--- src/rtl/seg_scan_driver_pkg.sv ---
// Purpose: shared constants, state encoding and helpers for the seg_scan_driver slice.
// Latency: n/a (declarations only).
// Backpressure: n/a.
package seg_scan_driver_pkg;

  // Internal segment polarity is always 1 = lit, so "all off" is zero.
  localparam logic [6:0] SEG_OFF = 7'b0;

  typedef enum logic {
    ST_BLANK = 1'b0,
    ST_SHOW  = 1'b1
  } state_t;

  // One-hot digit enable for digit idx out of n digits (n <= 8).
  // The result is 8 bits wide; callers truncate to their digit count.
  function automatic logic [7:0] onehot(input logic [2:0] idx, input int n);
    onehot = 8'b0;
    if (int'(idx) < n) onehot[idx] = 1'b1;
  endfunction

endpackage

--- src/rtl/seg_scan_driver_scan_timer.sv ---
// Purpose: per-digit slot timer; counts 0..SCAN_DIV-1 and flags slot end / blank window.
// Latency: o_slot_end is combinational on the current tick; o_in_blank_nxt describes the next tick.
// Backpressure: none, free-running.
// Ports: i_clk, i_rst (sync, active-high), o_slot_end (tick == SCAN_DIV-1),
//        o_in_blank_nxt (tick value after this edge falls inside the blanking window).
module seg_scan_driver_scan_timer #(
  parameter int SCAN_DIV     = 50000,
  parameter int BLANK_CYCLES = 500
) (
  input  logic i_clk,
  input  logic i_rst,
  output logic o_slot_end,
  output logic o_in_blank_nxt
);

  localparam int TW = $clog2(SCAN_DIV);
  localparam logic [TW-1:0] LAST_TICK = TW'(SCAN_DIV - 1);
  localparam logic [TW-1:0] BLANK_LIM = TW'(BLANK_CYCLES);

  logic [TW-1:0] r_tick;
  logic [TW-1:0] w_tick_nxt;

  always_comb begin
    o_slot_end     = (r_tick == LAST_TICK);
    w_tick_nxt     = o_slot_end ? '0 : r_tick + TW'(1);
    // The top registers its outputs from next-cycle values, so it needs the
    // blank decision for the tick that is about to be loaded.
    o_in_blank_nxt = (w_tick_nxt < BLANK_LIM);
  end

  always_ff @(posedge i_clk) begin
    if (i_rst) r_tick <= '0;
    else       r_tick <= w_tick_nxt;
  end

endmodule

--- src/rtl/seg_scan_driver.sv ---
// Purpose: time-multiplexes NUM_DIGITS double-buffered 7-seg patterns onto one segment bus.
// Latency: outputs registered, aligned with the slot counters; new data appears from the next digit-0 slot.
// Backpressure: none; load always accepted, last load before a frame wrap wins.
// Ports: clk, rst (sync, active-high), digits_in (7 bits/digit, bit0=a), blank_mask (1 = digit dark),
//        load (capture strobe), seg/an (polarity per ACTIVE_LOW), frame_done (pulse when scan returns to digit 0).
module seg_scan_driver
  import seg_scan_driver_pkg::*;
#(
  parameter int NUM_DIGITS   = 4,
  parameter int SCAN_DIV     = 50000,
  parameter int BLANK_CYCLES = 500,
  parameter int ACTIVE_LOW   = 1
) (
  input  logic                    clk,
  input  logic                    rst,
  input  logic [7*NUM_DIGITS-1:0] digits_in,
  input  logic [NUM_DIGITS-1:0]   blank_mask,
  input  logic                    load,
  output logic [6:0]              seg,
  output logic [NUM_DIGITS-1:0]   an,
  output logic                    frame_done
);

  localparam int IW = $clog2(NUM_DIGITS);
  localparam logic [IW-1:0] LAST_IDX = IW'(NUM_DIGITS - 1);
  localparam logic POL = (ACTIVE_LOW != 0);

  logic w_slot_end;
  logic w_in_blank_nxt;

  seg_scan_driver_scan_timer #(
    .SCAN_DIV     (SCAN_DIV),
    .BLANK_CYCLES (BLANK_CYCLES)
  ) u_timer (
    .i_clk          (clk),
    .i_rst          (rst),
    .o_slot_end     (w_slot_end),
    .o_in_blank_nxt (w_in_blank_nxt)
  );

  logic [IW-1:0]           r_idx;
  logic [7*NUM_DIGITS-1:0] r_disp_dat, r_pend_dat;
  logic [NUM_DIGITS-1:0]   r_disp_mask, r_pend_mask;
  logic                    r_disp_vld, r_pend_vld;
  logic                    r_frame_done;
  logic [6:0]              r_seg;
  logic [NUM_DIGITS-1:0]   r_an;

  logic                    w_wrap;
  logic [IW-1:0]           w_idx_nxt;
  logic [7*NUM_DIGITS-1:0] w_disp_dat, w_pend_dat;
  logic [NUM_DIGITS-1:0]   w_disp_mask, w_pend_mask;
  logic                    w_disp_vld, w_pend_vld;
  state_t                  w_state_nxt;
  logic                    w_show;
  logic [6:0]              w_seg_int;
  logic [NUM_DIGITS-1:0]   w_an_int;

  always_comb begin
    w_wrap    = w_slot_end && (r_idx == LAST_IDX);
    w_idx_nxt = r_idx;
    if (w_slot_end) w_idx_nxt = w_wrap ? '0 : r_idx + IW'(1);

    w_disp_dat  = r_disp_dat;
    w_disp_mask = r_disp_mask;
    w_disp_vld  = r_disp_vld;
    w_pend_dat  = r_pend_dat;
    w_pend_mask = r_pend_mask;
    w_pend_vld  = r_pend_vld;
    if (w_wrap && load) begin
      // A load landing on the wrap edge bypasses pending so digit 0 of the
      // new frame already shows it; any older pending data is superseded.
      w_disp_dat  = digits_in;
      w_disp_mask = blank_mask;
      w_disp_vld  = 1'b1;
      w_pend_vld  = 1'b0;
    end else begin
      if (w_wrap && r_pend_vld) begin
        w_disp_dat  = r_pend_dat;
        w_disp_mask = r_pend_mask;
        w_disp_vld  = 1'b1;
        w_pend_vld  = 1'b0;
      end
      if (load) begin
        w_pend_dat  = digits_in;
        w_pend_mask = blank_mask;
        w_pend_vld  = 1'b1;
      end
    end

    // Outputs are registered from next-cycle values so they line up with the
    // tick/idx registers rather than trailing them by a cycle. Nothing lights
    // until real data has reached the display buffer after reset.
    w_state_nxt = w_in_blank_nxt ? ST_BLANK : ST_SHOW;
    w_show      = (w_state_nxt == ST_SHOW) && w_disp_vld && !w_disp_mask[w_idx_nxt];
    w_seg_int   = w_show ? w_disp_dat[7*int'(w_idx_nxt) +: 7] : SEG_OFF;
    w_an_int    = w_show ? NUM_DIGITS'(onehot(3'(w_idx_nxt), NUM_DIGITS)) : '0;
  end

  always_ff @(posedge clk) begin
    if (rst) begin
      r_idx        <= '0;
      r_disp_dat   <= '0;
      r_disp_mask  <= '0;
      r_disp_vld   <= 1'b0;
      r_pend_dat   <= '0;
      r_pend_mask  <= '0;
      r_pend_vld   <= 1'b0;
      r_frame_done <= 1'b0;
      r_seg        <= SEG_OFF ^ {7{POL}};
      r_an         <= {NUM_DIGITS{POL}};
    end else begin
      r_idx        <= w_idx_nxt;
      r_disp_dat   <= w_disp_dat;
      r_disp_mask  <= w_disp_mask;
      r_disp_vld   <= w_disp_vld;
      r_pend_dat   <= w_pend_dat;
      r_pend_mask  <= w_pend_mask;
      r_pend_vld   <= w_pend_vld;
      r_frame_done <= w_wrap;
      r_seg        <= w_seg_int ^ {7{POL}};
      r_an         <= w_an_int ^ {NUM_DIGITS{POL}};
    end
  end

  assign seg        = r_seg;
  assign an         = r_an;
  assign frame_done = r_frame_done;

endmodule

--- config.mk ---
export PLATFORM = ihp-sg13g2
export DESIGN_NAME = seg_scan_driver
export DESIGN_NICKNAME = d
export VERILOG_FILES = /design/src/rtl/seg_scan_driver_pkg.sv /design/src/rtl/seg_scan_driver_scan_timer.sv /design/src/rtl/seg_scan_driver.sv
export SDC_FILE = /design/constraint.sdc
export NUM_CORES = 1
export LEC_CHECK = 0
export BUFFER_PORTS_ARGS = -buffer_cell sg13g2_buf_4
export CAP_MARGIN = 20
export CORE_MARGIN = 20
export CORE_UTILIZATION = 50
export DETAILED_ROUTE_END_ITERATION = 16
export GPL_TIMING_DRIVEN = 0
export PLACE_DENSITY = 0.7
export SLEW_MARGIN = 15
export SYNTH_ARGS = -nofsm -noshare
export SYNTH_HDL_FRONTEND = slang
export SYNTH_SLANG_ARGS = --single-unit
--- constraint.sdc ---
create_clock -name clk -period 1.8 [get_ports clk]
set_clock_uncertainty 0.1 [all_clocks]
set_input_delay 0.36 -clock clk [delete_from_list [all_inputs] [get_ports clk]]
set_output_delay 0.36 -clock clk [all_outputs]
set_load 0.02 [all_outputs]
--- ihp-sg13g2_excerpts/config.mk ---
# Some lines of ihp-sg13g2/config.mk
# The design's config.mk overrides what is set with ?=.
export DONT_USE_CELLS += \
sg13g2_lgcp_1 \
sg13g2_sighold \
sg13g2_slgcp_1 \
sg13g2_dfrbp_2
export IO_PLACER_V ?= Metal2
export IO_PLACER_H ?= Metal3
export CORE_MARGIN ?= 17.5
export PLACE_DENSITY ?= 0.65
export MIN_ROUTING_LAYER    ?= Metal2
export MAX_ROUTING_LAYER    ?= Metal5
--- ihp-sg13g2_excerpts/tech.lef ---
# Some lines of ihp-sg13g2/lef/sg13g2_tech.lef
LAYER Metal2
  TYPE ROUTING ;
  DIRECTION VERTICAL ;
  PITCH 0.48 ;
  WIDTH 0.20 ;
END Metal2
LAYER Metal3
  TYPE ROUTING ;
  DIRECTION HORIZONTAL ;
  PITCH 0.42 ;
  WIDTH 0.20 ;
END Metal3
LAYER Metal4
  TYPE ROUTING ;
  DIRECTION VERTICAL ;
  PITCH 0.48 ;
  WIDTH 0.20 ;
END Metal4
LAYER Metal5
  TYPE ROUTING ;
  DIRECTION HORIZONTAL ;
  PITCH 0.42 ;
  WIDTH 0.20 ;
END Metal5
# Some lines of ihp-sg13g2/lef/sg13g2_stdcell.lef
SITE CoreSite
  CLASS CORE ;
  SIZE 0.48 BY 3.78 ;
END CoreSite
--- ihp-sg13g2_excerpts/setRC.tcl ---
# Some lines of ihp-sg13g2/setRC.tcl
# kohm/um and pF/um, for estimates until the routed wires are extracted.
set_layer_rc -layer Metal2 -resistance 2.53519E-03 -capacitance 1.69121E-04
set_layer_rc -layer Metal3 -resistance 1.54329E-03 -capacitance 1.82832E-04
set_layer_rc -layer Metal4 -resistance 6.31424E-04 -capacitance 1.66454E-04
set_layer_rc -layer Metal5 -resistance 6.84051E-04 -capacitance 8.57431E-05
set_wire_rc -signal -resistance 2.07259E-03 -capacitance 1.73072E-04
set_wire_rc -clock -resistance 2.48603E-03 -capacitance 1.44812E-04
--- ihp-sg13g2_excerpts/cells.lib ---
/* Excerpt of the cell library that the flow read, with its values unchanged. Cells: for some kinds
   of gate, the type with the most total area after synthesis of run 1. Some cells of the worst
   setup path after layout of run 1 are included. Delay tables are given for some arcs of that path,
   cut to the rows and columns near its slews and loads. Of an arc's conditions, only those that set
   its delay on the path are kept. The other tables are samples, cut to their first index points.
   Other cells, attributes and tables are omitted. */
/* ihp-sg13g2/lib/sg13g2_stdcell_typ_1p20V_25C.lib */
library (sg13g2_stdcell_typ_1p20V_25C) {
  delay_model : table_lookup;
  capacitive_load_unit (1,pf);
  leakage_power_unit : "1pW";
  time_unit : "1ns";
  voltage_unit : "1V";
  input_threshold_pct_fall : 50;
  input_threshold_pct_rise : 50;
  nom_temperature : 25;
  nom_voltage : 1.2;
  output_threshold_pct_fall : 50;
  output_threshold_pct_rise : 50;
  slew_lower_threshold_pct_fall : 20;
  slew_lower_threshold_pct_rise : 20;
  slew_upper_threshold_pct_fall : 80;
  slew_upper_threshold_pct_rise : 80;
  operating_conditions (sg13g2_stdcell_typ_1p20V_25C) {
    process : 1;
    temperature : 25;
    voltage : 1.2;
  }
  lu_table_template (TIMING_DELAY_7x7ds1) {
    variable_1 : input_net_transition;
    variable_2 : total_output_net_capacitance;
  }
  power_lut_template (passive_POWER_7x1ds1) {
    variable_1 : input_transition_time;
  }
  cell (sg13g2_a21oi_1) {
    area : 9.072;
    cell_leakage_power : 114.477;
    pin (Y) {
      direction : "output";
      function : "!((A1*A2)+B1)";
    }
    pin (A1) {
      direction : "input";
      capacitance : 0.00301392;
    }
    pin (A2) {
      direction : "input";
      capacitance : 0.00304949;
    }
    pin (B1) {
      direction : "input";
      capacitance : 0.00287829;
    }
  }
  cell (sg13g2_a221oi_1) {
    area : 14.5152;
    pin (Y) {
      direction : "output";
      function : "!((A1*A2)+(B1*B2)+C1)";
      timing () {
        related_pin : "C1";
        timing_sense : negative_unate;
        timing_type : combinational;
        when : "(!A1 * !A2 * B1 * !B2)";
        cell_fall (TIMING_DELAY_7x7ds1) {
          index_1 ("0.0186, 0.0966, 0.174");
          index_2 ("0.001, 0.0234, 0.039");
          values ( \
            "0.0251661, 0.0766591, 0.111326", \
            "0.0502462, 0.123242, 0.160686", \
            "0.0637931, 0.158347, 0.202122" \
          );
        }
      }
    }
    pin (A1) {
      direction : "input";
      capacitance : 0.00296655;
    }
    pin (A2) {
      direction : "input";
      capacitance : 0.00300247;
    }
    pin (B1) {
      direction : "input";
      capacitance : 0.00292453;
    }
    pin (B2) {
      direction : "input";
      capacitance : 0.00302059;
    }
    pin (C1) {
      direction : "input";
      capacitance : 0.0028559;
    }
  }
  cell (sg13g2_and3_2) {
    area : 12.7008;
    pin (X) {
      direction : "output";
      function : "(A*B*C)";
      timing () {
        related_pin : "B";
        timing_sense : positive_unate;
        timing_type : combinational;
        cell_rise (TIMING_DELAY_7x7ds1) {
          index_1 ("0.0186, 0.0966, 0.174");
          index_2 ("0.001, 0.0468");
          values ( \
            "0.121094, 0.210044", \
            "0.153584, 0.242931", \
            "0.179479, 0.270298" \
          );
        }
      }
    }
    pin (A) {
      direction : "input";
      capacitance : 0.00255446;
    }
    pin (B) {
      direction : "input";
      capacitance : 0.00252396;
    }
    pin (C) {
      direction : "input";
      capacitance : 0.00252784;
    }
  }
  cell (sg13g2_buf_8) {
    area : 23.5872;
    pin (X) {
      direction : "output";
      function : "A";
      timing () {
        related_pin : "A";
        timing_sense : positive_unate;
        timing_type : combinational;
        cell_fall (TIMING_DELAY_7x7ds1) {
          index_1 ("0.0186, 0.0966");
          index_2 ("0.001, 0.1872, 0.312");
          values ( \
            "0.0630408, 0.128584, 0.164302", \
            "0.100198, 0.166951, 0.202729" \
          );
        }
      }
    }
    pin (A) {
      direction : "input";
      capacitance : 0.00856578;
    }
  }
  cell (sg13g2_dfrbpq_1) {
    area : 48.9888;
    cell_leakage_power : 510.516;
    pin (Q) {
      direction : "output";
      function : "IQ";
    }
    pin (CLK) {
      direction : "input";
      capacitance : 0.00276968;
      internal_power () {
        rise_power (passive_POWER_7x1ds1) {
          index_1 ("0.0186, 0.0966, 0.174");
          values ( \
            "0.0110468, 0.0106605, 0.0106869" \
          );
        }
      }
    }
    pin (D) {
      direction : "input";
      capacitance : 0.00141962;
    }
    pin (RESET_B) {
      direction : "input";
      capacitance : 0.00508666;
    }
    ff (IQ,IQN) {
      clear : "RESET_B'";
      clocked_on : "CLK";
      next_state : "D";
    }
  }
  cell (sg13g2_nand2_1) {
    area : 7.2576;
    cell_leakage_power : 81.2456;
    pin (Y) {
      direction : "output";
      function : "!(A*B)";
    }
    pin (A) {
      direction : "input";
      capacitance : 0.00288593;
    }
    pin (B) {
      direction : "input";
      capacitance : 0.00297812;
    }
  }
  cell (sg13g2_nand3_1) {
    area : 9.072;
    pin (Y) {
      direction : "output";
      function : "!(A*B*C)";
      timing () {
        related_pin : "A";
        timing_sense : negative_unate;
        timing_type : combinational;
        cell_fall (TIMING_DELAY_7x7ds1) {
          index_1 ("0.0186, 0.0966");
          index_2 ("0.001, 0.0234, 0.039");
          values ( \
            "0.0439296, 0.180243, 0.273306", \
            "0.0694206, 0.217081, 0.310674" \
          );
        }
      }
    }
    pin (A) {
      direction : "input";
      capacitance : 0.00287977;
    }
    pin (B) {
      direction : "input";
      capacitance : 0.00300949;
    }
    pin (C) {
      direction : "input";
      capacitance : 0.00297917;
    }
  }
  cell (sg13g2_nor3_1) {
    area : 9.072;
    cell_leakage_power : 95.0841;
    pin (Y) {
      direction : "output";
      function : "!(A+B+C)";
    }
    pin (A) {
      direction : "input";
      capacitance : 0.00301098;
    }
    pin (B) {
      direction : "input";
      capacitance : 0.00302226;
    }
    pin (C) {
      direction : "input";
      capacitance : 0.00289876;
    }
  }
}
# Use of the excerpt's cells after synthesis of run 1
# lib_cell count total_area_um2
set synth_cells_by_type {}
lappend synth_cells_by_type {dfrbpq_1 96 4702.9}
lappend synth_cells_by_type {nand2_1 87 631.4}
lappend synth_cells_by_type {a21oi_1 50 453.6}
lappend synth_cells_by_type {nor3_1 42 381.0}
lappend synth_cells_by_type {a221oi_1 26 377.4}
lappend synth_cells_by_type {buf_8 5 117.9}
lappend synth_cells_by_type {nand3_1 13 117.9}
lappend synth_cells_by_type {and3_2 2 25.4}
lappend synth_cells_by_type {{types not in the excerpt (26)} 317 3115.3}
lappend synth_cells_by_type {{all cells} 638 9922.9}

# Worst setup path after layout of run 1, arc by arc
# Loads are pin plus wire capacitance. Wire resistance can move a delay away from a plain table lookup.
dict set report layout_path_start {
  kind {flip-flop to flip-flop}
  launch_clk_at_ns 0.2987
}
# lib_cell pins edge_in_out input_wire_delay_ns input_slew_ns load_cap_pF cell_delay_ns out_arrival_ns
set layout_path_arcs {}
lappend layout_path_arcs {dfrbpq_2 {CLK -> Q} {rise -> rise} 0.0000 0.0286 0.0163 0.1961 0.4948}
lappend layout_path_arcs {and4_1 {C -> X} {rise -> rise} 0.0003 0.0460 0.0092 0.1760 0.6711}
lappend layout_path_arcs {buf_8 {A -> X} {rise -> rise} 0.0000 0.0605 0.0219 0.0843 0.7555}
lappend layout_path_arcs {and3_2 {B -> X} {rise -> rise} 0.0004 0.0258 0.0139 0.1490 0.9048}
lappend layout_path_arcs {buf_8 {A -> X} {rise -> rise} 0.0002 0.0536 0.0304 0.0843 0.9893}
lappend layout_path_arcs {buf_16 {A -> X} {rise -> rise} 0.0004 0.0293 0.0316 0.0670 1.0567}
lappend layout_path_arcs {nand3_1 {A -> Y} {rise -> fall} 0.0004 0.0221 0.0046 0.0672 1.1243}
lappend layout_path_arcs {buf_2 {A -> X} {fall -> fall} 0.0000 0.0622 0.0149 0.1001 1.2245}
lappend layout_path_arcs {buf_8 {A -> X} {fall -> fall} 0.0001 0.0358 0.0266 0.0801 1.3047}
lappend layout_path_arcs {a221oi_1 {A2 -> Y} {fall -> rise} 0.0008 0.0255 0.0126 0.2243 1.5299}
lappend layout_path_arcs {and3_1 {C -> X} {rise -> rise} 0.0001 0.2189 0.0110 0.1966 1.7266}
lappend layout_path_arcs {a221oi_1 {C1 -> Y} {rise -> fall} 0.0003 0.0630 0.0058 0.0530 1.7799}
lappend layout_path_arcs {a21o_1 {A2 -> X} {fall -> fall} 0.0000 0.1066 0.0052 0.1467 1.9267}
dict set report layout_capture {
  arrival_time_ns 1.9267
  required_ns 1.8768
  path_slack_ns -0.0499
}

==> tab_implementation.tex, run 1 <==
\begin{tabular}{lr}
\hline
Metric & Value \\
\hline
\multicolumn{2}{l}{\textbf{Outcome}} \\
\quad Run status & finished with violations \\
\quad Failing checks & fanout limit, setup timing \\
\multicolumn{2}{l}{\textbf{Pwr}} \\
\quad Worst IR Drop VDD & 16500 µV \\
\quad Sw Share & 15.6\% \\
\quad Internal Pwr Total & 4.33 mW \\
\quad Portion of total power attributed to the clock network & 38.4\% \\
\quad Leakage & 457 nW \\
\quad Register share of total power & 56.9\% \\
\quad Switch Pwr & 0.801 mW \\
\quad Total power per unit cell area & 386 mW/mm² \\
\quad Comb pwr share & 4.7\% \\
\multicolumn{2}{l}{\textbf{Synthesis}} \\
\quad Portion of synthesized cell area occupied by the leading cell type & 47.4\% \\
\quad Yosys cell types & 34 \\
\quad Syn Std Cell Area & 0.00992 mm² \\
\quad Biggest area contributors in the synthesized netlist & dfrbpq\_1 47\%, nand2\_1 6.4\%, a21oi\_1 4.6\% \\
\quad Yosys Warn Count & 1 \\
\quad Cell type contributing the most total cell area after synthesis & dfrbpq\_1 \\
\quad Total of flip-flops plus latches after synthesis & 96 \\
\quad Register area share after synthesis & 47.4\% \\
\quad Syn Inst Count & 638 \\
\quad Most numerous cell in the Yosys netlist & dfrbpq\_1 \\
\quad Most numerous cell types in the synthesized netlist & 96 x dfrbpq\_1, 87 x nand2\_1, 50 x a21oi\_1, 50 x nor2\_1, 42 x nor3\_1 \\
\quad Syn avg cell area & 15.6 µm² \\
\quad Post-synth top flop & dfrbpq\_1 \\
\multicolumn{2}{l}{\textbf{Clock network}} \\
\quad CTS tree & done \\
\quad H-tree depth & 4 \\
\quad Source-to-sink clock delay at the later pin of the worst-skew pair & 0.30 ns \\
\quad Clock Root Buffer & buf\_8 \\
\quad Clk slew on worst S/H paths & 0.03 ns \\
\quad Num CTS Buffers & 17 \\
\quad Clock net sink count & 96 \\
\quad Clock buffer depth & 2 \\
\quad Hold-fix buffers at CTS & 0 \\
\multicolumn{2}{l}{\textbf{Detailed routing}} \\
\quad Wirelength, routed & 24200 µm \\
\quad Via-per-instance ratio & 6.08 \\
\quad Initial DRT Pass Iterations & 4 \\
\quad DRC violation count after routing & 0 \\
\quad Routed length per instance & 27.5 µm \\
\quad Initial DRC Count & 347 \\
\quad Post-DRT Antenna Nets & 0 \\
\quad Total number of vias & 5365 \\
\multicolumn{2}{l}{\textbf{Final layout}} \\
\quad Share of layout cells above drive strength 1 & 19.6\% \\
\quad Antenna diodes & 0 \\
\quad Nets@finish & 919 \\
\quad Layout overhead on the synthesized area & 34.0\% \\
\multicolumn{2}{l}{\textbf{Worst setup path}} \\
\quad Arrival time at the worst endpoint & 1.93 ns \\
\quad Endpoint class of the critical path & flop \\
\quad Setup Crit Path Kind & reg -> reg \\
\quad Critical Path Start Type & flop \\
\quad Peak fanout along the critical path & 5 \\
\quad Worst EP required & 1.88 ns \\
\multicolumn{2}{l}{\textbf{STA}} \\
\quad Setup-violating endpoint count in the final report & 4 \\
\quad Final cycle utilization of the critical path & 103\% \\
\quad Slew margin rel. & 87.5\% \\
\quad Final slew viol count & 0 \\
\quad Count of endpoints failing hold in the final timing report & 0 \\
\quad Max-fanout violation count & 1 \\
\quad PnR worst setup slack & -0.0499 ns \\
\quad Clock period minus final worst setup slack & 1.85 ns \\
\quad Setup TNS after final layout & -0.0763 ns \\
\quad Unrepaired setup endpoints after global routing & yes \\
\quad Achievable frequency & 541 MHz \\
\quad Worst-margin pin slew & 0.313 ns \\
\multicolumn{2}{l}{\textbf{Placed design}} \\
\quad Final HPWL from detailed placement & 18500 µm \\
\quad Input/output buffers & 44 \\
\quad Pre-CTS WS & -0.558 ns \\
\quad Final GP Congestion & 0.510 \\
\multicolumn{2}{l}{\textbf{Global routing}} \\
\quad Pin count of the biggest net entering global routing & 17 \\
\quad Initial antenna violation count & 0 \\
\quad Grt ovf & 0 \\
\quad Vias in the first global route & 5365 \\
\quad GRT Overall Usage & 9.82\% \\
\quad Global-route wire length before repair & 36400 µm \\
\multicolumn{2}{l}{\textbf{Min path}} \\
\quad Min-delay worst type & in -> reg \\
\multicolumn{2}{l}{\textbf{Floorplanning}} \\
\quad X dimension of the die & 181 µm \\
\quad Tap Count & 0 \\
\quad I/O pin count & 47 \\
\quad Std-Cell Core Area & 0.0191 mm² \\
\quad Die Y & 181 µm \\
\quad Standard-cell rows & 36 \\
\quad Initial cell density of the core & 51.8\% \\
\quad Area of the die & 0.0327 mm² \\
\multicolumn{2}{l}{\textbf{Run}} \\
\quad Max-capacitance violation count & 0 \\
\hline
\end{tabular}
-- cell type report --
class	count	area [µm²]
plain buffers	48	561
clock buffers	17	749
fillers	905	5840
inverters	23	125
multi-input cells	463	4720
flip-flops and latches	96	4720
tie cells	96	697
repair buffers	139	1730
-- path summary, 6_finish.rpt --
kind	end	startpoint	slack, ns	cells past startpoint
setup / recovery	seg[5]	u_timer.r_tick[0]	-0.05	12
hold / removal	r_pend_dat[22]	digits_in[22]	0.13	3
setup reg to reg	seg[5]	u_timer.r_tick[0]	-0.05	12
hold reg to reg	r_pend_mask[1]	r_pend_mask[1]	0.20	2
-- routing by layer --
metal,track usage (%),vias up,part of all wire (%),wire length [µm]
Metal1,-,2670,-,-
Metal2,24.8,2451,51,12300
Metal3,15.2,242,43,10300
Metal4,0.424,2,6.7,1610
Metal5,0,-,0.025,6
-- through the flow --
stage | power [mW] | hold WS [ns] | instance area [µm²] | cells | utilization (%)
6_report | 5.14 | 0.131 | 13300 | 882 | 69.5
5_1_grt | 5.26 | 0.0945 | 13300 | 882 | 69.5
2_1_floorplan | 3.05 | 0.175 | 10600 | 733 | -
3_3_place_gp | 3.13 | 0.184 | 11300 | 777 | 58.8
4_1_cts | 5.15 | 0.118 | 13000 | 874 | 68.0
3_5_place_dp | 3.15 | 0.192 | 11600 | 821 | 60.5
-- cells in the final DEF, fill, tap and decap left out, types with 4 or more instances in the layout --
cell type  instances
tiehi             96
dfrbpq_1          88
buf_1             85
nand2_1           73
buf_4             55
nor2_1            49
nor3_1            39
a21oi_1           37
o21ai_1           31
and2_1            28
buf_8             27
a221oi_1          26
inv_1             23
nand4_1           23
buf_2             19
buf_16            18
nand2_2           16
mux2_1            16
or2_1             16
nand3_1           13
a21oi_2           13
xnor2_1           12
nor2b_1           10
nand2b_1          10
and3_1             9
dfrbpq_2           8
nand3b_1           7
nor3_2             6
a21o_1             6
nor4_2             4
xor2_1             4
-- power by group through the flow --
stage / clock, mW / sequential, mW / combinational, mW
floorplan: 0 / 2.94 / 0.109
global placement: 0 / 2.94 / 0.184
detailed placement: 0 / 2.94 / 0.205
CTS: 2.00 / 2.92 / 0.227
global route: 2.07 / 2.92 / 0.264
finish: 1.97 / 2.92 / 0.241
-- what timing repair did --
action,CTS,global route
setup buffers,38,14
endpoints found under the hold margin,0,0
gates resized for setup,73,50
pin swaps,34,39
gates cloned,0,0
setup endpoints to repair,80,66
-- flip-flops by register name (all words and copies together), names as in the netlist, 2 cells and up --
signal          count
r_disp_dat         28
r_pend_dat         28
u_timer.r_tick     16
seg                 7
an                  4
r_disp_mask         4
r_pend_mask         4
r_idx               2
-- worst max-delay path: stages, from the launching register on --
cell and delay, ns:
dfrbpq_2 0.20, and4_1 0.18, buf_8 0.08, and3_2 0.15, buf_8 0.08, buf_16 0.07, nand3_1 0.07, buf_2 0.10
buf_8 0.08, a221oi_1 0.22, and3_1 0.20, a221oi_1 0.05, a21o_1 0.15
-- kinds of logic (layout without fill, tap and decap cells) --
kind of cell	after synthesis	in the layout	synth area share (%)
mux	16	16	2.93
simple gates	317	317	28.4
xor+xnor	16	16	2.34
other cells	1	96	0.0731
compound gates	114	114	12.1
buf+inv	78	227	6.78
flops	96	96	47.4
Power figures use the tool's default switching activity.
==> run 2, diff against run 1 <==
--- a/config.mk
+++ b/config.mk
@@ -5,14 +5,14 @@
 export SDC_FILE = /design/constraint.sdc
 export NUM_CORES = 1
 export LEC_CHECK = 0
+export ABC_AREA = 1
 export BUFFER_PORTS_ARGS = -buffer_cell sg13g2_buf_4
 export CAP_MARGIN = 20
 export CORE_MARGIN = 20
 export CORE_UTILIZATION = 50
 export DETAILED_ROUTE_END_ITERATION = 16
 export GPL_TIMING_DRIVEN = 0
-export PLACE_DENSITY = 0.7
-export SLEW_MARGIN = 15
+export PLACE_DENSITY = 0.71
 export SYNTH_ARGS = -nofsm -noshare
 export SYNTH_HDL_FRONTEND = slang
 export SYNTH_SLANG_ARGS = --single-unit
==> run 2 against run 1 <==
Compared with the run above: power down 16%; worst setup slack got worse by 0.14 ns; sequential cell count stayed put; global-route usage about the same; cell area is 4.7% lower; worst hold slack got worse by 0.0073 ns; routed wire length fell by 7.0%; largest power group unchanged; the run still ends with fanout limit, setup timing unresolved; clock-buffer cell count unchanged.
==> tab_implementation.tex, run 2 <==
\begin{tabular}{lr}
\hline
Metric & Value \\
\hline
\multicolumn{2}{l}{\textbf{Global routing}} \\
\quad Pin count of the biggest net entering global routing & 17 (unchanged) \\
\quad Initial antenna violation count & 0 (unchanged) \\
\quad Global-route Metal4 utilization & 0.0293\% (-0.39 points) \\
\quad Vias in the first global route & 5087 (-5.2\%) \\
\quad Grt ovf & 0 (unchanged) \\
\quad GRT Overall Usage & 9.80\% (-0.020 points) \\
\quad Layer carrying the most global-route usage & Metal2 \\
\quad Global-route wire length before repair & 34000 µm (-6.8\%) \\
\quad GR Util Metal2 & 23.6\% (-1.2 points) \\
\quad Global-route track usage on Metal3 & 16.4\% (+1.2 points) \\
\multicolumn{2}{l}{\textbf{Synthesis}} \\
\quad Post-synthesis xor/xnor area fraction & 0.627\% (-1.7 points) \\
\quad Portion of synthesized cell area occupied by the leading cell type & 50.8\% (+3.4 points) \\
\quad Syn Inst Count & 622 (-2.5\%) \\
\quad Yosys Warn Count & 1 (unchanged) \\
\quad Post-synth top flop & dfrbpq\_1 \\
\quad Biggest area contributors in the synthesized netlist & dfrbpq\_1 51\%, nand3\_1 9.4\%, nand2\_1 7.9\% \\
\quad Yosys cell types & 26 (-24\%) \\
\quad Post-synthesis share of cell area spent on and, or, nand and nor gates & 34.2\% (+5.8 points) \\
\quad Most numerous cell types in the synthesized netlist & 101 x nand2\_1, 96 x dfrbpq\_1, 96 x nand3\_1, 56 x inv\_1, 47 x nor2\_1 \\
\quad Main combinational cell family by area after synthesis & simple AND/OR/NAND/NOR gates \\
\quad Register area share after synthesis & 50.8\% (+3.4 points) \\
\quad Cell type contributing the most total cell area after synthesis & dfrbpq\_1 \\
\quad Multiplexer share of the synthesized area & 0\% (-2.9 points) \\
\quad Complex-gate fraction of the synthesized area & 7.02\% (-5.1 points) \\
\quad Syn avg cell area & 14.9 µm² (-4.3\%) \\
\quad Syn Std Cell Area & 0.00926 mm² (-6.7\%) \\
\quad Most numerous cell in the Yosys netlist & nand2\_1 \\
\quad Total of flip-flops plus latches after synthesis & 96 (unchanged) \\
\multicolumn{2}{l}{\textbf{Worst setup path}} \\
\quad Worst reg2reg endpoint & seg[6] \\
\quad Slowest library cell on the worst path & dfrbpq\_2 \\
\quad Library cell appearing most often on the critical path & nand3\_1 \\
\quad Critical Path Start Type & flop \\
\quad Reg2reg setup slack & -0.19 ns (-0.14 ns) \\
\quad Largest delay share family, worst path & simple AND/OR/NAND/NOR gates \\
\quad R2r worst-path depth & 16 (+4) \\
\quad Peak fanout along the critical path & 8 (+3) \\
\quad Crit path from & u\_timer.r\_tick[0] \\
\quad Worst EP required & 1.92 ns (+0.04 ns) \\
\quad Arrival time at the worst endpoint & 2.10 ns (+0.17 ns) \\
\quad Setup Crit Path Kind & reg -> reg \\
\quad Worst reg2reg path startpoint & u\_timer.r\_tick[0] \\
\quad Number of buffers and inverters on the critical path & 4 (-1) \\
\quad Stages on the worst setup path & 16 (+4) \\
\quad Delay contributed by the slowest stage of the critical path & 0.19 ns (-0.03 ns) \\
\quad Endpoint class of the critical path & flop \\
\quad Cell chain of the critical path & buf\_2, nand3\_1, nor3\_2, nand3\_1, nor3\_2, nand3\_1, nor3\_2, buf\_1, nor2\_1, nor2\_1, nand2\_1, nor2\_2, nand2\_2, buf\_8, buf\_16, nand3\_1 \\
\multicolumn{2}{l}{\textbf{STA}} \\
\quad Count of endpoints failing hold in the final timing report & 0 (unchanged) \\
\quad Worst slack on hold paths & 0.123 ns (-0.00732 ns) \\
\quad Setup-violating endpoint count in the final report & 13 (+9) \\
\quad Final cycle utilization of the critical path & 110\% (+7.6 points) \\
\quad Slew margin rel. & 89.6\% (+2.1 points) \\
\quad Unrepaired setup endpoints after global routing & yes \\
\quad Final slew viol count & 0 (unchanged) \\
\quad Clock period minus final worst setup slack & 1.99 ns (+0.137 ns) \\
\quad PnR worst setup slack & -0.186 ns (-0.137 ns) \\
\quad Worst-margin pin slew & 0.261 ns (-0.0518 ns) \\
\quad Max-fanout violation count & 1 (unchanged) \\
\quad Achievable frequency & 503 MHz (-6.9\%) \\
\multicolumn{2}{l}{\textbf{Min path}} \\
\quad Cell depth of the worst min-delay path & 3 (unchanged) \\
\quad Hold Crit Endpoint & r\_disp\_dat[27] \\
\quad Launch point of the worst hold path & digits\_in[27] \\
\quad Min-delay worst type & in -> reg \\
\multicolumn{2}{l}{\textbf{Final layout}} \\
\quad Combined area of the multi-input logic cells & 0.00396 mm² (-16\%) \\
\quad Nets@finish & 944 (+2.7\%) \\
\quad Combined flip-flop and latch cell area & 0.00473 mm² (+0.27\%) \\
\quad Most common cell after layout, fill and taps aside & buf\_1 \\
\quad Share of layout cells above drive strength 1 & 20.2\% (+0.56 points) \\
\quad Leading registers by flop count & r\_disp\_dat x28, r\_pend\_dat x28, u\_timer.r\_tick x16 \\
\quad Antenna diodes & 0 (unchanged) \\
\quad Fillers & 861 (-4.9\%) \\
\quad Final instance area & 0.0127 mm² (-4.7\%) \\
\quad Layout overhead on the synthesized area & 37.0\% \\
\quad Highest-count cells in the layout ignoring fill and taps & 108 x buf\_1, 96 x nand3\_1, 96 x tiehi \\
\quad Core Util, Final & 70.5\% (+1.1 points) \\
\multicolumn{2}{l}{\textbf{Detailed routing}} \\
\quad Routed length per instance & 24.8 µm (-9.6\%) \\
\quad Via-per-instance ratio & 5.58 (-8.3\%) \\
\quad Post-DRT Antenna Nets & 0 (unchanged) \\
\quad Total number of vias & 5057 (-5.7\%) \\
\quad Initial DRT Pass Iterations & 4 (unchanged) \\
\quad DRC violation count after routing & 0 (unchanged) \\
\quad Wirelength, routed & 22500 µm (-7.0\%) \\
\quad Initial DRC Count & 338 (-2.6\%) \\
\multicolumn{2}{l}{\textbf{Placed design}} \\
\quad Pre-CTS WS & -0.717 ns (-0.159 ns) \\
\quad DP Area & 0.0108 mm² (-6.3\%) \\
\quad Final HPWL from detailed placement & 15900 µm (-14\%) \\
\quad Final GP Congestion & 0.508 (-0.29\%) \\
\quad Input/output buffers & 46 (+4.5\%) \\
\multicolumn{2}{l}{\textbf{Clock network}} \\
\quad Clock Root Buffer & buf\_4 \\
\quad CTS tree & done \\
\quad Num CTS Buffers & 17 (unchanged) \\
\quad Clock buffer depth & 2 (unchanged) \\
\quad Source-to-sink clock delay at the later pin of the worst-skew pair & 0.34 ns (+0.04 ns) \\
\quad Clock net sink count & 96 (unchanged) \\
\quad H-tree depth & 4 (unchanged) \\
\quad Clk slew on worst S/H paths & 0.04 ns (about the same) \\
\multicolumn{2}{l}{\textbf{Pwr}} \\
\quad Total power per unit cell area & 342 mW/mm² (-11\%) \\
\quad Leakage & 418 nW (-8.7\%) \\
\quad Pwr Total & 4.34 mW (-16\%) \\
\quad Worst IR Drop VDD & 28500 µV (+73\%) \\
\multicolumn{2}{l}{\textbf{Floorplanning}} \\
\quad Standard-cell rows & 35 (-2.8\%) \\
\quad Tap Count & 0 (unchanged) \\
\quad Initial cell density of the core & 51.5\% (-0.35 points) \\
\quad Area of the die & 0.0310 mm² (-5.3\%) \\
\quad Std-Cell Core Area & 0.0180 mm² (-6.1\%) \\
\quad Die Y & 176 µm (-2.7\%) \\
\quad I/O pin count & 47 (unchanged) \\
\quad X dimension of the die & 176 µm (-2.7\%) \\
\multicolumn{2}{l}{\textbf{Outcome}} \\
\quad Failing checks & fanout limit, setup timing \\
\quad Run status & finished with violations \\
\multicolumn{2}{l}{\textbf{Run}} \\
\quad Max-capacitance violation count & 0 (unchanged) \\
\hline
\end{tabular}
## run 2: changes by cell type in the layout (fill, tap and decap cells not counted), sizes merged, moves of 17 or more
cell    before  now
nand3       13   96
inv         23   59
nand4       23    6
nor3        45   26
a221oi      26    1
and2        29    4
nand2b      10   30
and3        11   29
buf        204  224
## run 2: final cells by class
cell class	count	area share, %
Multi-Input combinational cell	432	31.3
Clock buffer	17	3.09
Buffer	30	3.26
Tie cell	96	5.50
Inverter	59	2.79
Sequential cell	96	37.3
Timing Repair Buffer	177	16.8
## run 2: cell families (layout without fill, tap and decap cells)
group | Yosys count | count (layout)
compound gates | 71 | 71
buf+inv | 93 | 283
xor+xnor | 4 | 4
other cells | 1 | 96
simple gates | 357 | 357
flops | 96 | 96
## run 2: per-layer routing
layer   routed length, µm  part of all wire (%)  vias up
Metal1                  -                     -     2602
Metal2              11200                    50     2258
Metal3              10200                    45      189
Metal5                 47                  0.21        -
Metal4               1020                   4.5        8
## run 2: how the worst max path moves through the flow
| stage | endpoint | slack (ns) |
|---|---|---|
| floorplan | an[1] | 0.13 |
| global placement | seg[2] | -0.45 |
| detailed placement | seg[6] | -0.72 |
| CTS | seg[1] | -0.14 |
| global route | seg[1] | -0.37 |
| finish | seg[6] | -0.19 |
## run 2: through the flow
step | TNS [ns] | instances
floorplan | 0 | 717
global placement | -10.53 | 763
detailed placement | -23.59 | 795
CTS | -1.53 | 889
global route | -4.40 | 907
finish | -2.01 | 907
## run 2: repair_timing
item | in CTS | in global routing
hold buffers | 0 | 0
setup buffers | 84 | 32
pin swaps | 46 | 25
endpoints found under the setup margin | 70 | 73
gates resized for setup | 90 | 37
## run 2: worst min-delay path, stage by stage
cell and delay, ns:
buf_4 0.06, nand2_1 0.05, a21oi_1 0.06
## run 2: report_power, final
group / switching [mW] / internal [mW] / total [mW]
clock: 0.532 / 0.671 / 1.20
sequential: 0.0172 / 2.91 / 2.92
combinational: 0.120 / 0.0876 / 0.208
total: 0.670 / 3.67 / 4.34
==> run 3, diff against run 2 <==
--- a/config.mk
+++ b/config.mk
@@ -6,7 +6,7 @@
 export NUM_CORES = 1
 export LEC_CHECK = 0
 export ABC_AREA = 1
-export BUFFER_PORTS_ARGS = -buffer_cell sg13g2_buf_4
+export BUFFER_PORTS_ARGS = -buffer_cell sg13g2_buf_2
 export CAP_MARGIN = 20
 export CORE_MARGIN = 20
 export CORE_UTILIZATION = 50
==> run 3 against run 2 <==
Compared with the run above: the run still ends with fanout limit, setup timing unresolved; sequential cell count is the same; routed wire length grew 1.3%; non-clock buffer count grew 7; maximum frequency shrank 3.1%; critical path depth grew 1; cell count grew 0.77%; via count grew 3.0%; cell area shrank 1.2%; combinational power shrank 3%; worst setup slack lost 0.063 ns; worst hold slack gained 0.011 ns; critical path type unchanged; largest cell class unchanged.
==> tab_implementation.tex, run 3 (same netlist as run 2, synthesis figures left out) <==
\begin{tabular}{lr}
\hline
Metric & Value \\
\hline
\multicolumn{2}{l}{\textbf{Floorplanning}} \\
\quad Std-Cell Core Area & 0.0180 mm² (unchanged) \\
\quad Area of the die & 0.0310 mm² (unchanged) \\
\quad Die Y & 176 µm (unchanged) \\
\quad Initial cell density of the core & 51.5\% (unchanged) \\
\quad Standard-cell rows & 35 (unchanged) \\
\quad Tap Count & 0 (unchanged) \\
\quad I/O pin count & 47 (unchanged) \\
\quad X dimension of the die & 176 µm (unchanged) \\
\multicolumn{2}{l}{\textbf{Clock network}} \\
\quad Clock buffer depth & 2 (unchanged) \\
\quad Hold-fix buffers at CTS & 0 (unchanged) \\
\quad Clock Root Buffer & buf\_4 \\
\quad Clk slew on worst S/H paths & 0.03 ns (about the same) \\
\quad CTS tree & done \\
\quad Source-to-sink clock delay at the later pin of the worst-skew pair & 0.34 ns (about the same) \\
\quad Num CTS Buffers & 17 (unchanged) \\
\quad H-tree depth & 4 (unchanged) \\
\quad Clock net sink count & 96 (unchanged) \\
\multicolumn{2}{l}{\textbf{Final layout}} \\
\quad Post-layout instance count excluding filler cells & 914 (+0.77\%) \\
\quad Final instance area & 0.0125 mm² (-1.2\%) \\
\quad Most common cell after layout, fill and taps aside & buf\_1 \\
\quad Highest-count cells in the layout ignoring fill and taps & 108 x buf\_1, 96 x nand3\_1, 96 x tiehi \\
\quad Antenna diodes & 0 (unchanged) \\
\quad Share of layout cells above drive strength 1 & 20.7\% (+0.50 points) \\
\quad Core Util, Final & 69.7\% (-0.83 points) \\
\quad Nets@finish & 951 (+0.74\%) \\
\quad Combined flip-flop and latch cell area & 0.00473 mm² (about the same) \\
\quad Leading registers by flop count & r\_disp\_dat x28, r\_pend\_dat x28, u\_timer.r\_tick x16 \\
\quad Combined area of the multi-input logic cells & 0.00397 mm² (about the same) \\
\quad Layout overhead on the synthesized area & 35.4\% \\
\quad Fillers & 838 (-2.7\%) \\
\multicolumn{2}{l}{\textbf{Worst setup path}} \\
\quad Endpoint class of the critical path & flop \\
\quad Peak fanout along the critical path & 8 (unchanged) \\
\quad Cell chain of the critical path & nor2\_2, nand3\_1, nor2\_1, nand3\_1, nor2\_2, buf\_1, nand2\_2, nor2\_2, inv\_2, buf\_4, buf\_8, nand3\_1, nand3\_1, nand2\_1, nor2\_1, nor2\_1, nand3\_1 \\
\quad Slowest library cell on the worst path & dfrbpq\_2 \\
\quad Worst reg2reg endpoint & seg[2] \\
\quad Delay contributed by the slowest stage of the critical path & 0.21 ns (+0.02 ns) \\
\quad Critical Path Start Type & flop \\
\quad Worst EP required & 1.90 ns (-0.02 ns) \\
\quad R2r worst-path depth & 17 (+1) \\
\quad Worst reg2reg path startpoint & u\_timer.r\_tick[5] \\
\quad Reg2reg setup slack & -0.25 ns (-0.06 ns) \\
\quad Arrival time at the worst endpoint & 2.15 ns (+0.05 ns) \\
\quad Library cell appearing most often on the critical path & nand3\_1 \\
\quad Setup Crit Path Kind & reg -> reg \\
\multicolumn{2}{l}{\textbf{Global routing}} \\
\quad Vias in the first global route & 5033 (-1.1\%) \\
\quad Global-route wire length before repair & 33500 µm (-1.5\%) \\
\quad GRT Overall Usage & 9.70\% (-0.10 points) \\
\quad Pin count of the biggest net entering global routing & 17 (unchanged) \\
\quad Initial antenna violation count & 0 (unchanged) \\
\quad Grt ovf & 0 (unchanged) \\
\multicolumn{2}{l}{\textbf{STA}} \\
\quad Slew margin rel. & 88.6\% (-1.0 points) \\
\quad Count of endpoints failing hold in the final timing report & 0 (unchanged) \\
\quad Setup-violating endpoint count in the final report & 18 (+5) \\
\quad Clock period minus final worst setup slack & 2.05 ns (+0.0629 ns) \\
\quad Worst-margin pin slew & 0.286 ns (+0.0254 ns) \\
\quad Final cycle utilization of the critical path & 114\% (+3.5 points) \\
\quad Unrepaired setup endpoints after global routing & yes \\
\quad PnR worst setup slack & -0.249 ns (-0.0629 ns) \\
\quad Final slew viol count & 0 (unchanged) \\
\quad Setup TNS after final layout & -2.52 ns (-0.513 ns) \\
\quad Max-fanout violation count & 1 (unchanged) \\
\quad Achievable frequency & 488 MHz (-3.1\%) \\
\multicolumn{2}{l}{\textbf{Detailed routing}} \\
\quad Via-per-instance ratio & 5.70 (+2.2\%) \\
\quad Wire length on Metal2 & 11300 µm (+0.36\%) \\
\quad Highest signal layer in the routed design & Metal5 \\
\quad Metal4 wirelength from detailed routing & 1330 µm (+30\%) \\
\quad Post-DRT Antenna Nets & 0 (unchanged) \\
\quad DRC violation count after routing & 0 (unchanged) \\
\quad Initial DRT Pass Iterations & 4 (unchanged) \\
\quad Metal3 Routed Length & 10200 µm (-0.18\%) \\
\quad Wirelength, routed & 22800 µm (+1.3\%) \\
\quad Routed length per instance & 24.9 µm (+0.49\%) \\
\quad Initial DRC Count & 323 (-4.4\%) \\
\quad Total number of vias & 5207 (+3.0\%) \\
\multicolumn{2}{l}{\textbf{Outcome}} \\
\quad Failing checks & fanout limit, setup timing \\
\quad Run status & finished with violations \\
\multicolumn{2}{l}{\textbf{Placed design}} \\
\quad DP Area & 0.0106 mm² (-2.3\%) \\
\quad Final GP Congestion & 0.509 (about the same) \\
\quad Final HPWL from detailed placement & 15600 µm (-1.8\%) \\
\quad Input/output buffers & 46 (unchanged) \\
\quad Pre-CTS WS & -0.672 ns (+0.0446 ns) \\
\quad Placed cell count & 795 (unchanged) \\
\multicolumn{2}{l}{\textbf{Pwr}} \\
\quad Worst IR Drop VDD & 7860 µV (-72\%) \\
\quad Leakage & 431 nW (+3.1\%) \\
\quad Total power per unit cell area & 345 mW/mm² (+0.97\%) \\
\multicolumn{2}{l}{\textbf{Min path}} \\
\quad Cell depth of the worst min-delay path & 3 (unchanged) \\
\quad Launch point of the worst hold path & digits\_in[13] \\
\quad Hold Crit Endpoint & r\_pend\_dat[13] \\
\quad Min-delay worst type & in -> reg \\
\multicolumn{2}{l}{\textbf{Run}} \\
\quad Max-capacitance violation count & 0 (unchanged) \\
\hline
\end{tabular}
run 3: cell count changes in the layout (fill, tap and decap cells not counted), sizes merged:
cell	change
buf	+7
run 3: cell type report:
type / instances / share of cell area [%]
timing repair buffer: 184 / 16.0
inverter: 59 / 2.77
sequential: 96 / 37.7
tie: 96 / 5.56
clock buffer: 17 / 3.13
buffer: 30 / 3.13
multi-input combinational: 432 / 31.7
run 3: per-layer routing:
metal   GRT usage, %  vias to the layer above
Metal4         0.147                        4
Metal3          15.7                      234
Metal2          23.9                     2347
Metal5             0                        -
Metal1             -                     2622
run 3: timing repair:
action	4_1_cts	5_1_grt
endpoints found under the setup margin	71	63
pin swaps	47	35
setup buffers	97	42
resized for setup	85	50
run 3: report_power, final:
| group | internal (mW) | total, mW | switching [mW] |
|---|---|---|---|
| registers | 2.91 | 2.93 | 0.0185 |
| logic | 0.0798 | 0.202 | 0.123 |
| clock network | 0.671 | 1.20 | 0.527 |
| total | 3.66 | 4.33 | 0.668 |
run 3: worst max-delay path by stage:
stage                                  from  slack (ns)  endpoint
after CTS                 u_timer.r_tick[0]       -0.13    seg[4]
after detailed placement  u_timer.r_tick[0]       -0.67    seg[6]
after floorplan           u_timer.r_tick[0]        0.13     an[1]
after global placement    u_timer.r_tick[0]       -0.45    seg[2]
final                     u_timer.r_tick[5]       -0.25    seg[2]
after global routing      u_timer.r_tick[7]       -0.38     an[3]
run 3: critical path, delay by kind of cell, from the launching register on:
kind	cells	cell delay (ns)
simple gates	13	1.26
buf+inv	4	0.35
flops	1	0.21
run 3: metrics by stage:
step                      total power [mW]  hold slack [ns]
after CTS                             4.32            0.118
after detailed placement              3.12            0.180
final                                 4.33            0.134
after floorplan                       3.04            0.166
after global placement                3.10            0.176
after global routing                  4.44           0.0964
